--- src/rtl/convolutor_pkg.sv ---
`default_nettype none
// ============================================================================
// Module      : convolutor_pkg
// Description : Shared types and default geometry for the convolution
//               coprocessor Z-result path. It defines the Z streamer state
//               encoding and the Z buffer sizes that follow from the default
//               Y address and sample widths.
// Revision    : 1.0 - initial release
// ============================================================================
package convolutor_pkg;

   // Default geometry of the convolutor: Y address width and sample width.
   localparam int DEF_ADDR_WIDTH = 5;
   localparam int DEF_DATA_WIDTH = 8;

   // Z results are full-precision products, addressed over twice the Y range.
   localparam int Z_ADDR_WIDTH = DEF_ADDR_WIDTH + 1;
   localparam int Z_DATA_WIDTH = 2 * DEF_DATA_WIDTH;
   localparam int Z_DEPTH      = 2 ** Z_ADDR_WIDTH;

   typedef enum logic [1:0] {
      IDLE    = 2'd0,
      COLLECT = 2'd1,
      FETCH   = 2'd2,
      STREAM  = 2'd3
   } z_stream_state_t;

endpackage : convolutor_pkg
`default_nettype wire

--- src/rtl/convolutor_simple_ram_p.sv ---
`default_nettype none
// ============================================================================
// Module      : convolutor_simple_ram_p
// Description : Simple dual-port RAM, one synchronous write port and one
//               synchronous read port with a 1-cycle read latency. The read
//               data register updates only when rd_en_i is high, so it holds
//               its value otherwise; it is cleared by reset while the array
//               contents are left untouched.
// Ports       : clk, rst_n             - clock, async active-low reset
//               wr_en_i/wr_addr_i/wr_data_i - write port
//               rd_en_i/rd_addr_i      - read request
//               rd_data_o              - registered read data
// Revision    : 1.0 - initial release
// ============================================================================
module convolutor_simple_ram_p #(
   parameter int WIDTH = 16,
   parameter int DEPTH = 64,
   parameter int ADDRW = 6
) (
   input  logic             clk,
   input  logic             rst_n,
   input  logic             wr_en_i,
   input  logic [ADDRW-1:0] wr_addr_i,
   input  logic [WIDTH-1:0] wr_data_i,
   input  logic             rd_en_i,
   input  logic [ADDRW-1:0] rd_addr_i,
   output logic [WIDTH-1:0] rd_data_o
);

   logic [WIDTH-1:0] r_mem [DEPTH];
   logic [WIDTH-1:0] r_rd_data;

   // Storage array has no reset so it maps onto block/distributed RAM.
   always_ff @(posedge clk) begin
      if (wr_en_i) begin
         r_mem[wr_addr_i] <= wr_data_i;
      end
   end

   always_ff @(posedge clk or negedge rst_n) begin
      if (!rst_n) begin
         r_rd_data <= '0;
      end else if (rd_en_i) begin
         r_rd_data <= r_mem[rd_addr_i];
      end
   end

   assign rd_data_o = r_rd_data;

endmodule : convolutor_simple_ram_p
`default_nettype wire

--- src/rtl/convolutor_z_streamer.sv ---
`default_nettype none
// ============================================================================
// Module      : convolutor_z_streamer
// Description : Captures every Z word written by the convolutor into a
//               private buffer and, on conv_done_i, streams the stored words
//               out in address order over a valid/ready interface.
// Ports       : writeZ_i/memZ_addr_i/dataZ_i - Z write port from convolutor
//               conv_done_i                   - job complete pulse
//               m_data_o/m_index_o/m_valid_o/m_ready_i/m_last_o - stream out
//               result_count_o  - highest written address + 1
//               stream_busy_o   - collecting or streaming
//               stream_done_o   - pulse after the last word is accepted
//               overrun_o       - sticky: write arrived while streaming
// Revision    : 1.0 - initial release
// ============================================================================
module convolutor_z_streamer
   import convolutor_pkg::*;
#(
   parameter int ADDR_WIDTH = 5,
   parameter int DATA_WIDTH = 8
) (
   input  logic                    clk,
   input  logic                    rst_n,
   input  logic                    writeZ_i,
   input  logic [ADDR_WIDTH:0]     memZ_addr_i,
   input  logic [2*DATA_WIDTH-1:0] dataZ_i,
   input  logic                    conv_done_i,
   output logic [2*DATA_WIDTH-1:0] m_data_o,
   output logic [ADDR_WIDTH:0]     m_index_o,
   output logic                    m_valid_o,
   input  logic                    m_ready_i,
   output logic                    m_last_o,
   output logic [ADDR_WIDTH+1:0]   result_count_o,
   output logic                    stream_busy_o,
   output logic                    stream_done_o,
   output logic                    overrun_o
);

   localparam int ZA_W  = ADDR_WIDTH + 1;
   localparam int ZD_W  = 2 * DATA_WIDTH;
   localparam int Z_DEP = 2 ** ZA_W;

   z_stream_state_t r_state;
   z_stream_state_t w_next_state;

   logic [ZA_W-1:0] r_rd_ptr;
   logic [ZA_W:0]   r_result_count;
   logic [ZA_W-1:0] r_m_index;
   logic            r_m_valid;
   logic            r_m_last;
   logic            r_busy;
   logic            r_stream_done;
   logic            r_overrun;

   logic            w_collecting;
   logic            w_streaming;
   logic            w_handshake;
   logic            w_wr_en;
   logic            w_rd_en;
   logic [ZA_W-1:0] w_rd_addr;
   logic [ZA_W:0]   w_addr_plus1;
   logic            w_rd_is_last;
   logic [ZD_W-1:0] w_rd_data;

   assign w_collecting = (r_state == IDLE) || (r_state == COLLECT);
   assign w_streaming  = (r_state == FETCH) || (r_state == STREAM);
   assign w_handshake  = (r_state == STREAM) && r_m_valid && m_ready_i;

   // Writes are only accepted while a job is being gathered; the buffer is
   // frozen once streaming starts so the outgoing data stays consistent.
   assign w_wr_en      = writeZ_i && w_collecting;
   assign w_addr_plus1 = {1'b0, memZ_addr_i} + (ZA_W+1)'(1);

   // The read port is the output data register: FETCH loads word 0, and each
   // non-final handshake loads the next word so back-to-back beats have no
   // bubble. Without a read the register holds, keeping data stable under
   // backpressure.
   assign w_rd_en      = (r_state == FETCH) || (w_handshake && !r_m_last);
   assign w_rd_addr    = (r_state == FETCH) ? r_rd_ptr : (r_rd_ptr + ZA_W'(1));
   assign w_rd_is_last = ({1'b0, w_rd_addr} == (r_result_count - (ZA_W+1)'(1)));

   convolutor_simple_ram_p #(
      .WIDTH (ZD_W),
      .DEPTH (Z_DEP),
      .ADDRW (ZA_W)
   ) u_zbuf (
      .clk       (clk),
      .rst_n     (rst_n),
      .wr_en_i   (w_wr_en),
      .wr_addr_i (memZ_addr_i),
      .wr_data_i (dataZ_i),
      .rd_en_i   (w_rd_en),
      .rd_addr_i (w_rd_addr),
      .rd_data_o (w_rd_data)
   );

   // ------------------------------------------------------------------------
   // State machine
   // ------------------------------------------------------------------------
   always_ff @(posedge clk or negedge rst_n) begin
      if (!rst_n) begin
         r_state <= IDLE;
      end else begin
         r_state <= w_next_state;
      end
   end

   always_comb begin
      w_next_state = r_state;
      case (r_state)
         IDLE: begin
            // A write together with done is a one-word job: store, then fetch.
            if (writeZ_i) begin
               w_next_state = conv_done_i ? FETCH : COLLECT;
            end
         end
         COLLECT: begin
            if (conv_done_i) begin
               w_next_state = FETCH;
            end
         end
         FETCH: begin
            w_next_state = STREAM;
         end
         STREAM: begin
            if (w_handshake && r_m_last) begin
               w_next_state = IDLE;
            end
         end
         default: begin
            w_next_state = IDLE;
         end
      endcase
   end

   // ------------------------------------------------------------------------
   // Job bookkeeping and stream control
   // ------------------------------------------------------------------------
   always_ff @(posedge clk or negedge rst_n) begin
      if (!rst_n) begin
         r_rd_ptr       <= '0;
         r_result_count <= '0;
         r_m_index      <= '0;
         r_m_valid      <= 1'b0;
         r_m_last       <= 1'b0;
         r_busy         <= 1'b0;
         r_stream_done  <= 1'b0;
         r_overrun      <= 1'b0;
      end else begin
         r_stream_done <= 1'b0;
         r_busy        <= (w_next_state != IDLE);

         if (r_state == IDLE) begin
            if (writeZ_i) begin
               r_result_count <= w_addr_plus1;
               r_overrun      <= 1'b0;
            end else if (conv_done_i) begin
               // Empty job: report completion with nothing to stream.
               r_result_count <= '0;
               r_stream_done  <= 1'b1;
            end
         end else if (r_state == COLLECT) begin
            if (writeZ_i && (w_addr_plus1 > r_result_count)) begin
               r_result_count <= w_addr_plus1;
            end
         end

         if (writeZ_i && w_streaming) begin
            r_overrun <= 1'b1;
         end

         if (w_next_state == FETCH && r_state != FETCH) begin
            r_rd_ptr <= '0;
         end

         if (w_rd_en) begin
            r_m_index <= w_rd_addr;
            r_m_last  <= w_rd_is_last;
            r_m_valid <= 1'b1;
            if (r_state == STREAM) begin
               r_rd_ptr <= w_rd_addr;
            end
         end else if (w_handshake && r_m_last) begin
            r_m_valid     <= 1'b0;
            r_m_last      <= 1'b0;
            r_stream_done <= 1'b1;
         end
      end
   end

   assign m_data_o       = w_rd_data;
   assign m_index_o      = r_m_index;
   assign m_valid_o      = r_m_valid;
   assign m_last_o       = r_m_last;
   assign result_count_o = r_result_count;
   assign stream_busy_o  = r_busy;
   assign stream_done_o  = r_stream_done;
   assign overrun_o      = r_overrun;

endmodule : convolutor_z_streamer
`default_nettype wire

--- config.mk ---
export PLATFORM = asap7
export DESIGN_NAME = convolutor_z_streamer
export DESIGN_NICKNAME = d
export VERILOG_FILES = /design/src/rtl/convolutor_pkg.sv /design/src/rtl/convolutor_simple_ram_p.sv /design/src/rtl/convolutor_z_streamer.sv
export SDC_FILE = /design/constraint.sdc
export NUM_CORES = 1
export LEC_CHECK = 0
export BUFFER_PORTS_ARGS = -buffer_cell BUFx2_ASAP7_75t_R
export CAP_MARGIN = 10
export CELL_PAD_IN_SITES_DETAIL_PLACEMENT = 1
export CELL_PAD_IN_SITES_GLOBAL_PLACEMENT = 2
export CORE_MARGIN = 1.5
export CORE_UTILIZATION = 35
export CORNER = TC
export DETAILED_ROUTE_END_ITERATION = 10
export PLACE_DENSITY_LB_ADDON = 0.1
export SLEW_MARGIN = 40
export SYNTH_ARGS = -nofsm -noshare
export SYNTH_HDL_FRONTEND = slang
export SYNTH_HIERARCHICAL = 1
export SYNTH_MINIMUM_KEEP_SIZE = 0
export SYNTH_SLANG_ARGS = --single-unit
--- constraint.sdc ---
# times in ps, capacitances in fF
create_clock -name clk -period 420 [get_ports clk]
set_input_delay 21 -clock clk [delete_from_list [all_inputs] [get_ports clk]]
set_output_delay 21 -clock clk [all_outputs]
set_load 1 [all_outputs]
==> run summary, run 1 <==
Status - finished with violations
Failing checks - negative setup slack
Most frequent cells in the layout - 1094 x AO21x1, 1056 x NOR2x1, 1024 x DFFHQNx1
Width of the die - 48.5 µm
Max Freq - 2.12 GHz
Placer Congestion - 0.565
Total number of vias - 49795
M2 wire length - 9650 µm
Tcrit/Tclk final - 1.12
Crit-path max FO - 8
Post-Place Cells - 6129
Pre-CTS setup slack - -51.7 ps
Total length of routed M3 wires - 9930 µm
DP Area - 743 µm²
Share of post-route cells with drive strength above 1 - 0.238
Tot GR Track Use - 0.102
Critical setup path kind - flop to flop
Setup WS post-layout - -51.9 ps
Reg clk slew, reported paths - 16 ps
WL per Instance - 3.27 µm
Row Count - 167
Pleak - 0.763 µW
Cell Pwr Density - 19100 nW/µm²
Relative slew slack - 0.413
Post-route cell area - 797 µm²
Htree depth - 3
Setup TNS Final - -682 ps
Library cells used by synthesis - 41
Critical Path AT - 555 ps
FF+latch count, synth - 1066
Initial Utilization - 0.353
Total CTS buffers - 67
Critical path startpoint category - flop
Finished Layout Cells - 6365
Drt drc - 0
Synth top area cells - DFFHQNx1 41%, AO21x1 13%, NOR2x1 13%
Vias in the first global route - 44394
Synth-to-layout area growth - 10.2%
Fin Hold WS - 11.8 ps
Post-synth top area share - 0.413
Cells along the critical path - INVx3, AOI211x1, XNOR2x2, BUFx6f, NOR2x2, BUFx6f, BUFx12f, BUFx12f, OA211x2, OR4x1, AO21x2, AND3x4, OA222x2
Pin count of the biggest net entering global routing - 65
RSZ-0062 raised after global routing - yes
Hpwl dp - 13600 µm
Vias/cell - 7.82
Most used DFF post-synth - DFFHQNx1
Slowest CP cell - DFFASRHQNx1
Initial DRC count - 1338
Post-Syn Instances - 5805
Overall routed net length - 20800 µm
FILL cells - 11764
Register area share after synthesis - 0.435
Required time worst endpoint - 504 ps
Setup skew after layout - 10.4 ps
Hold Path Class - input port to async pin
CTS tree - done
Synth area leader - DFFHQNx1
Clock root cell - BUFx16f
Die footprint - 2350 µm²
Area of the mapped netlist - 723 µm²
Critical path buffers and inverters - 5
Final Hold Fails - 0
Syn Area/Cell - 0.125 µm²
Nets - 5922
Overflow after GRT - 0
Family with the most delay on the worst path - compound AO/OA/AOI/OAI gates
Least-Margin Pin Slew - 188 ps
Drt pass-1 iters - 6
Die height - 48.5 µm
Max stage delay on crit path - 69 ps
# IOs - 61
Worst-skew pair later-pin latency - 98 ps
First-pass GRT wire length - 29300 µm
Post-layout minimum cycle time - 472 ps
Max clock buf depth - 3
Warnings, synthesis - 33
Port Buffers - 60
Max-cap violations - 0
Async set-reset flop share out of synthesis - 0.0394
Slew Limit Fails - 0
M4 WL - 972 µm
Final setup violation count - 16
Commonest non-fill, non-tap cell in the layout - AO21x1
Core footprint - 2050 µm²
Ant diodes - 0
Detail Route Antenna Nets - 0
Crit end category - flop
Clock sink count - 1066
Maximum VDD drop - 6.30 mV
[path summary, 6_finish.rpt]
check,slack (ps),cells past startpoint,endpoint,startpoint
worst max-delay path,-52,13,u_zbuf/rd_data_o[15],r_state[1]
worst min-delay path,12,7,result_count_o[1],rst_n
worst max register to register,-52,13,u_zbuf/rd_data_o[15],r_state[1]
worst min register to register,71,2,u_zbuf/r_mem[24][5],u_zbuf/r_mem[24][5]
max in group asynchronous,296,9,u_zbuf/rd_data_o[15],rst_n
min in group clk,16,4,u_zbuf/r_mem[8][10],dataZ_i[10]
[cell type report]
cell class | instances | area (µm²) | share of cell area
clock buffers | 103 | 35.7 | 0.0448
repair buffers | 512 | 60.5 | 0.0759
well taps | 418 | 12.2 | 0.0153
tie cells | 42 | 1.84 | 0.00231
inverters | 523 | 23.1 | 0.0290
clock inverters | 18 | 1.94 | 0.00243
multi-input cells | 3683 | 347 | 0.435
flip-flops and latches | 1066 | 315 | 0.395
[flip-flops by register name, summed over array words and instances (netlist names)]
register / count
overrun_o: 1
result_count_o: 7
r_state: 2
m_valid_o: 1
m_last_o: 1
r_rd_ptr: 6
stream_done_o: 1
u_zbuf/r_mem: 1024
u_zbuf/rd_data_o: 16
m_index_o: 6
stream_busy_o: 1
[cell families after synthesis]
group | synth area share
simple gates | 0.232
other cells | 0.000121
flops | 0.435
fa+ha+maj | 0.000363
compound gates | 0.241
buf+inv | 0.0862
xor+xnor | 0.00516
[per-layer routing]
layer,GRT usage,up-vias,share of wire
M1,-,19283,-
M2,0.260,28892,0.46
M3,0.207,1464,0.48
M4,0.0177,154,0.047
M5,0.0102,2,0.012
M6,0,0,0.00014
M7,0,-,0
[cell usage after synthesis, types with 7 or more instances]
master       number
AND4x1           23
OR2x2            36
OAI21x1           7
INVx1           520
OA222x2           9
NOR2x1         1057
OR4x1           109
AO21x1         1098
AND2x2           58
OR3x1            45
XOR2x2            7
OA211x2         488
OA21x2          122
AND3x1           70
AO32x1            7
DFFASRHQNx1      42
BUFx2           500
NAND2x1         489
OA33x2            7
AOI211x1         12
BUFx3            27
DFFHQNx1       1024
XNOR2x2          13
[worst reg2reg max path: cells and delay by family (launching register included)]
kind | cells | stage delay [ps]
AO/OA/AOI/OAI | 4 | 133
XOR/XNOR | 1 | 57
buffers and inverters | 5 | 118
flip-flops | 1 | 69
AND/OR/NAND/NOR | 3 | 84
[metrics by stage]
step / util / total power [µW]
after floorplan: - / 10100
after global placement: 0.362 / 11700
after detailed placement: 0.363 / 11700
after CTS: 0.386 / 15200
after global routing: 0.389 / 15700
final: 0.389 / 15200
[power breakdown]
part	total, µW	internal (µW)	switching (µW)
clock network	3070	1910	1160
logic	7830	4070	3760
registers	4300	3920	380
total	15200	9900	5300
[what timing repair did]
| action | in CTS | in global routing |
|---|---|---|
| hold endpoints to repair | 341 | 23 |
| gates resized for setup | 71 | 23 |
| setup buffers | 23 | 10 |
| gates cloned | 4 | 2 |
| setup endpoints to repair | 16 | 17 |
| pin swaps | 16 | 15 |
| hold buffers | 64 | 5 |
Power figures use the tool's default switching activity.
==> run 2, diff against run 1 <==
- SETUP_SLACK_MARGIN: not set -> 10.0
==> run 2 against run 1 <==
  * The flow still finishes with violations (negative setup slack)
  * Worst hold slack improved by 0.31 ps
  * First-iteration DRC count increased by 0.15%
  * Total power about the same
  * Die area unchanged
  * Sequential power about the same
  * Register-to-register slack got worse by 39 ps
  * Utilization about the same
  * Cell count unchanged
  * Count of clock-buffer cells in the layout unchanged
  * Clock skew decreased by 0.76 ps
==> run summary, run 2 (synthesized netlist as in run 1, its figures left out) <==
Slew Limit Fails - 0 (unchanged)
Maximum VDD drop - 6.26 mV (-0.56%)
FILL cells - 11760 (-0.034%)
Post-layout minimum cycle time - 511 ps (+39.3 ps)
M4 WL - 978 µm (+0.62%)
Crit-path max FO - 27 (+19)
Critical setup path kind - flop to flop
Pleak - 0.764 µW (about the same)
Total number of vias - 49815 (+0.040%)
Drt pass-1 iters - 5 (-1)
Detail Route Antenna Nets - 0 (unchanged)
Clock sink count - 1066 (unchanged)
Sequential Area - 315 µm² (unchanged)
Pre-CTS setup slack - -51.7 ps (unchanged)
Multi-input gate area - 347 µm² (about the same)
Initial DRC count - 1340 (+0.15%)
Share of post-route cells with drive strength above 1 - 0.238 (about the same)
Drt drc - 0 (unchanged)
Clock root cell - BUFx16f
Max-cap violations - 0 (unchanged)
Vias/cell - 7.83 (about the same)
Commonest non-fill, non-tap cell in the layout - AO21x1
Die footprint - 2350 µm² (unchanged)
Max Freq - 1.96 GHz (-7.7%)
Synth-to-layout area growth - 10.2% (about the same)
Overall routed net length - 20800 µm (-0.12%)
Worst-skew pair later-pin latency - 98 ps (about the same)
Relative slew slack - 0.426 (+0.0134)
Total CTS buffers - 67 (unchanged)
Tot GR Track Use - 0.102 (about the same)
Slowest CP cell - DFFASRHQNx1
Port Buffers - 60 (unchanged)
WL per Instance - 3.26 µm (-0.12%)
M2 wire length - 9630 µm (-0.18%)
Family with the most delay on the worst path - buffers and inverters
Largest register FFs - 1024 (unchanged)
RSZ-0062 raised after global routing - yes
Overflow after GRT - 0 (unchanged)
First-pass GRT wire length - 29300 µm (about the same)
Core footprint - 2050 µm² (unchanged)
Required time worst endpoint - 494 ps (-10 ps)
Final Util - 0.389 (about the same)
Setup WS post-layout - -91.2 ps (-39.3 ps)
Total length of routed M3 wires - 9920 µm (about the same)
Cells along the critical path - INVx3, NAND2x2, XNOR2x2, BUFx6f, BUFx24, BUFx6f, NAND2x1, OA211x2, OA21x2, OR4x1, AO21x1, AND3x1, OA222x2
Ant diodes - 0 (unchanged)
Max stage delay on crit path - 67 ps (-2 ps)
Tcrit/Tclk final - 1.22 (+0.0935)
Least-Margin Pin Slew - 184 ps (-4.30 ps)
Critical path startpoint category - flop
Final Power - 15200 µW (about the same)
Nets - 5922 (unchanged)
# IOs - 61 (unchanged)
Pin count of the biggest net entering global routing - 65 (unchanged)
Final Hold Fails - 0 (unchanged)
Max clock buf depth - 3 (unchanged)
Hold Path Class - input port to async pin
Vias in the first global route - 44393 (-0.0023%)
Critical path buffers and inverters - 4 (-1)
CTS tree - done
Row Count - 167 (unchanged)
Final setup violation count - 16 (unchanged)
Post-route cell area - 797 µm² (about the same)
Status - finished with violations
Hpwl dp - 13600 µm (unchanged)
Width of the die - 48.5 µm (unchanged)
Reg clk slew, reported paths - 16 ps (about the same)
DP Area - 743 µm² (unchanged)
Initial Utilization - 0.353 (unchanged)
Htree depth - 3 (unchanged)
Placer Congestion - 0.565 (unchanged)
Most frequent cells in the layout - 1094 x AO21x1, 1056 x NOR2x1, 1024 x DFFHQNx1
Failing checks - negative setup slack
Fin Hold WS - 12.1 ps (+0.311 ps)
CP dominant cell by count - BUFx6f
Cell Pwr Density - 19100 nW/µm² (about the same)
Die height - 48.5 µm (unchanged)
Critical Path AT - 585 ps (+30 ps)
Largest Register - u_zbuf/r_mem
Setup skew after layout - 9.67 ps (-0.761 ps)
Crit end category - flop
## run 2: cell types whose count changed in the layout (fill, tap and decap cells not counted)
cell / before / now
BUFx6f: 161 / 160
OR2x6: 0 / 1
INVx2: 1 / 2
OR2x2: 36 / 35
INVx1: 518 / 517
BUFx10: 21 / 22
## run 2: area by class of cell
type                    instances  area share
multi-input cells            3683       0.435
flip-flops and latches       1066       0.395
repair buffers                512      0.0760
clock buffers                 103      0.0448
inverters                     523      0.0290
well taps                     418      0.0153
clock inverters                18     0.00243
tie cells                      42     0.00231
## run 2: power by group
group	switching, µW	total (µW)	internal, µW
Combinational	3760	7840	4080
Sequential	380	4300	3920
Clock	1160	3070	1910
Total	5300	15200	9910
## run 2: final timing paths
path	start	end	cells past startpoint	slack [ps]
max in group asynchronous	rst_n	u_zbuf/rd_data_o[12]	9	296
worst max register to register	r_state[1]	u_zbuf/rd_data_o[13]	13	-91
worst min register to register	u_zbuf/r_mem[24][5]	u_zbuf/r_mem[24][5]	2	71
worst max-delay path	r_state[1]	u_zbuf/rd_data_o[13]	13	-91
min in group clk	dataZ_i[10]	u_zbuf/r_mem[8][10]	4	16
worst min-delay path	rst_n	result_count_o[1]	7	12
## run 2: through the flow
stage               setup TNS (ps)  instances
detailed placement            -612       6129
CTS                           -532       6341
floorplan                     -246       5845
finish                       -1315       6365
global route                 -1470       6365
global placement              -544       6125
## run 2: tightest hold or removal path, stage by stage
cell and delay, ps:
BUFx2 13, BUFx2 15, BUFx2 16, BUFx2 16
BUFx2 16, BUFx3 15, BUFx3 28
## run 2: what timing repair did
| item | CTS | global route |
|---|---|---|
| setup buffers | 23 | 9 |
| gates cloned | 4 | 2 |
| pin swaps | 17 | 15 |
| gates resized for setup | 71 | 24 |
| endpoints found under the setup margin | 16 | 26 |
| hold buffers | 64 | 5 |
| hold endpoints to repair | 341 | 23 |
## run 2: metal layers
| layer | track usage | vias to the layer above | share of wire |
|---|---|---|---|
| M6 | 0 | 0 | 0 |
| M3 | 0.207 | 1482 | 0.48 |
| M2 | 0.261 | 28897 | 0.46 |
| M4 | 0.0174 | 154 | 0.047 |
| M7 | 0 | - | 0 |
| M1 | - | 19282 | - |
| M5 | 0.0102 | 0 | 0.012 |
==> run 3, diff against run 2 <==
- BUFFER_PORTS_ARGS: -buffer_cell BUFx2_ASAP7_75t_R -> -buffer_cell BUFx4_ASAP7_75t_R
==> run 3 against run 2 <==
  * The flow still finishes with violations (negative setup slack)
  * Worst hold slack lost 3.2 ps
  * Cell count grew 0.49%
  * Global-route usage grew 0.19 points
  * Routed wire length grew 2.5%
  * Cell area grew 0.99%
==> run summary, run 3 (synthesized netlist as in run 1, its figures left out) <==
Status - finished with violations
Failing checks - negative setup slack
Least-Margin Pin Slew - 158 ps (-25.8 ps)
Post-layout minimum cycle time - 470 ps (-41.3 ps)
Max stage delay on crit path - 69 ps (+2 ps)
Vias in the first global route - 44579 (+0.42%)
Setup WS post-layout - -49.8 ps (+41.3 ps)
Max-cap violations - 0 (unchanged)
Initial DRC count - 1111 (-17%)
DP Area - 746 µm² (+0.35%)
Reg2reg start - r_rd_ptr[0]
Largest register FFs - 1024 (unchanged)
Maximum VDD drop - 6.78 mV (+8.2%)
Required time worst endpoint - 504 ps (+10 ps)
Finished Layout Cells - 6396 (+0.49%)
Worst reg2reg setup slack - -50 ps (+41 ps)
Tcrit/Tclk final - 1.12 (-0.0984)
Drt drc - 0 (unchanged)
Clock sink count - 1066 (unchanged)
Hold Startpoint - dataZ_i[11]
Worst hold stages - 4
Commonest non-fill, non-tap cell in the layout - AO21x1
Crit end category - flop
Share of post-route cells with drive strength above 1 - 0.242 (+0.00429)
Critical path startpoint category - flop
Pleak - 0.775 µW (+1.5%)
Htree depth - 3 (unchanged)
Sink of the worst hold path - u_zbuf/r_mem[62][11]
Slowest CP cell - DFFASRHQNx1
Drt pass-1 iters - 4 (-1)
Die footprint - 2350 µm² (unchanged)
Nets - 5952 (+0.51%)
Clock root cell - BUFx16f
Total CTS buffers - 66 (-1.5%)
Setup skew after layout - 11.1 ps (+1.47 ps)
Row Count - 167 (unchanged)
Ant diodes - 0 (unchanged)
# IOs - 61 (unchanged)
RSZ-0062 raised after global routing - yes
Total length of routed M3 wires - 10100 µm (+2.2%)
Hpwl dp - 13800 µm (+1.2%)
Overflow after GRT - 0 (unchanged)
Largest Register - u_zbuf/r_mem
Overall routed net length - 21300 µm (+2.5%)
Final Hold Fails - 0 (unchanged)
Hold Path Class - input port to flop
M4 WL - 1050 µm (+7.2%)
FILL cells - 11877 (+0.99%)
Placer Congestion - 0.567 (+0.34%)
Detail Route Antenna Nets - 0 (unchanged)
Post-Place Cells - 6124 (-0.082%)
Worst-skew pair later-pin latency - 99 ps (about the same)
Critical path buffers and inverters - 3 (-1)
Cells along the critical path - BUFx3, AO21x1, XOR2x2, INVx2, AND2x6, BUFx12f, OA211x2, OR4x1, AND3x4, OA33x2, OA21x2
Max Freq - 2.13 GHz (+8.8%)
Critical setup path kind - flop to flop
M2 wire length - 9800 µm (+1.8%)
Max clock buf depth - 3 (unchanged)
Pin count of the biggest net entering global routing - 54 (-17%)
First-pass GRT wire length - 29700 µm (+1.5%)
Reg clk slew, reported paths - 16 ps (about the same)
Most frequent cells in the layout - 1093 x AO21x1, 1056 x NOR2x1, 1024 x DFFHQNx1
CTS tree - done
Worst R2R End - u_zbuf/rd_data_o[3]
Final setup violation count - 16 (unchanged)
Tot GR Track Use - 0.104 (+0.00188)
Die height - 48.5 µm (unchanged)
Initial Utilization - 0.353 (unchanged)
Slew Limit Fails - 0 (unchanged)
Port Buffers - 60 (unchanged)
Worst Reg-to-Reg Cells - 11 (-2)
Final Util - 0.393 (+0.00384)
Post-route cell area - 805 µm² (+0.99%)
Synth-to-layout area growth - 11.3%
Core footprint - 2050 µm² (unchanged)
Cell Pwr Density - 19300 nW/µm² (+1.3%)
Vias/cell - 7.92 (+1.2%)
Crit-path max FO - 8 (-70%)
WL per Instance - 3.33 µm (+2.0%)
Total number of vias - 50670 (+1.7%)
Family with the most delay on the worst path - compound AO/OA/AOI/OAI gates
Critical Path AT - 554 ps (-31 ps)
Width of the die - 48.5 µm (unchanged)
Relative slew slack - 0.507 (+0.0807)
==> run 3: power breakdown <==
group | switching, µW | total (µW) | leakage, µW | internal [µW]
Clock | 1150 | 3060 | 0.0585 | 1910
Sequential | 378 | 4300 | 0.228 | 3920
Combinational | 3890 | 8200 | 0.489 | 4310
==> run 3: metrics by stage <==
step / total power (µW) / setup WS, ps / TNS [ps] / hold WS [ps]
final: 15600 / -49.8 / -672 / 8.87
after global routing: 16100 / -55.2 / -785 / -0.448
after CTS: 15500 / -40.5 / -532 / 0.104
after detailed placement: 11800 / -66.1 / -721 / 48.5
after global placement: 11800 / -66.9 / -720 / 47.2
after floorplan: 10100 / -20.0 / -246 / -0.163
==> run 3: how the worst max path moves through the flow <==
| stage | endpoint | cells past startpoint | slack [ps] | start |
|---|---|---|---|---|
| 6_report | u_zbuf/rd_data_o[3] | 11 | -50 | r_rd_ptr[0] |
| 5_1_grt | u_zbuf/rd_data_o[7] | 11 | -55 | r_state[0] |
| 4_1_cts | u_zbuf/rd_data_o[3] | 11 | -41 | r_state[0] |
| 3_5_place_dp | u_zbuf/rd_data_o[5] | 12 | -66 | r_state[0] |
| 3_3_place_gp | u_zbuf/rd_data_o[5] | 12 | -67 | r_state[0] |
| 2_1_floorplan | u_zbuf/rd_data_o[14] | 12 | -20 | r_state[1] |
==> run 3: layout make-up <==
class,count,area [µm²],share of cell area
Sequential cell,1066,315,0.391
Timing Repair Buffer,541,68.4,0.0849
Inverter,523,23.1,0.0287
Timing Repair inverter,1,0.0875,0.000109
Tap cell,418,12.2,0.0151
Clock buffer,112,36.3,0.0451
Tie cell,42,1.84,0.00228
Clock inverter,9,1.01,0.00125
Multi-Input combinational cell,3684,347,0.432
==> run 3: routing by layer <==
| metal | GRT usage | share of wire | up-vias |
|---|---|---|---|
| M7 | 0 | 0 | - |
| M6 | 0 | 0 | 0 |
| M5 | 0.0118 | 0.014 | 0 |
| M4 | 0.0173 | 0.049 | 184 |
| M3 | 0.211 | 0.48 | 1584 |
| M2 | 0.265 | 0.46 | 29558 |
| M1 | - | - | 19344 |
==> run 3: worst register-to-register path, stage by stage, from the launching register on <==
cell and delay, ps:
DFFASRHQNx1 69, BUFx3 27, AO21x1 25, XOR2x2 51, INVx2 22, AND2x6 35, BUFx12f 32, OA211x2 49
OR4x1 50, AND3x4 38, OA33x2 43, OA21x2 19
==> run 3: repair_timing <==
action                                  in CTS  in global routing
hold buffers                                63                  9
gates cloned                                13                  5
setup buffers                               40                 15
endpoints found under the hold margin      347                 37
endpoints found under the setup margin      17                 31
gates resized for setup                    110                 33
pin swaps                                   35                 27
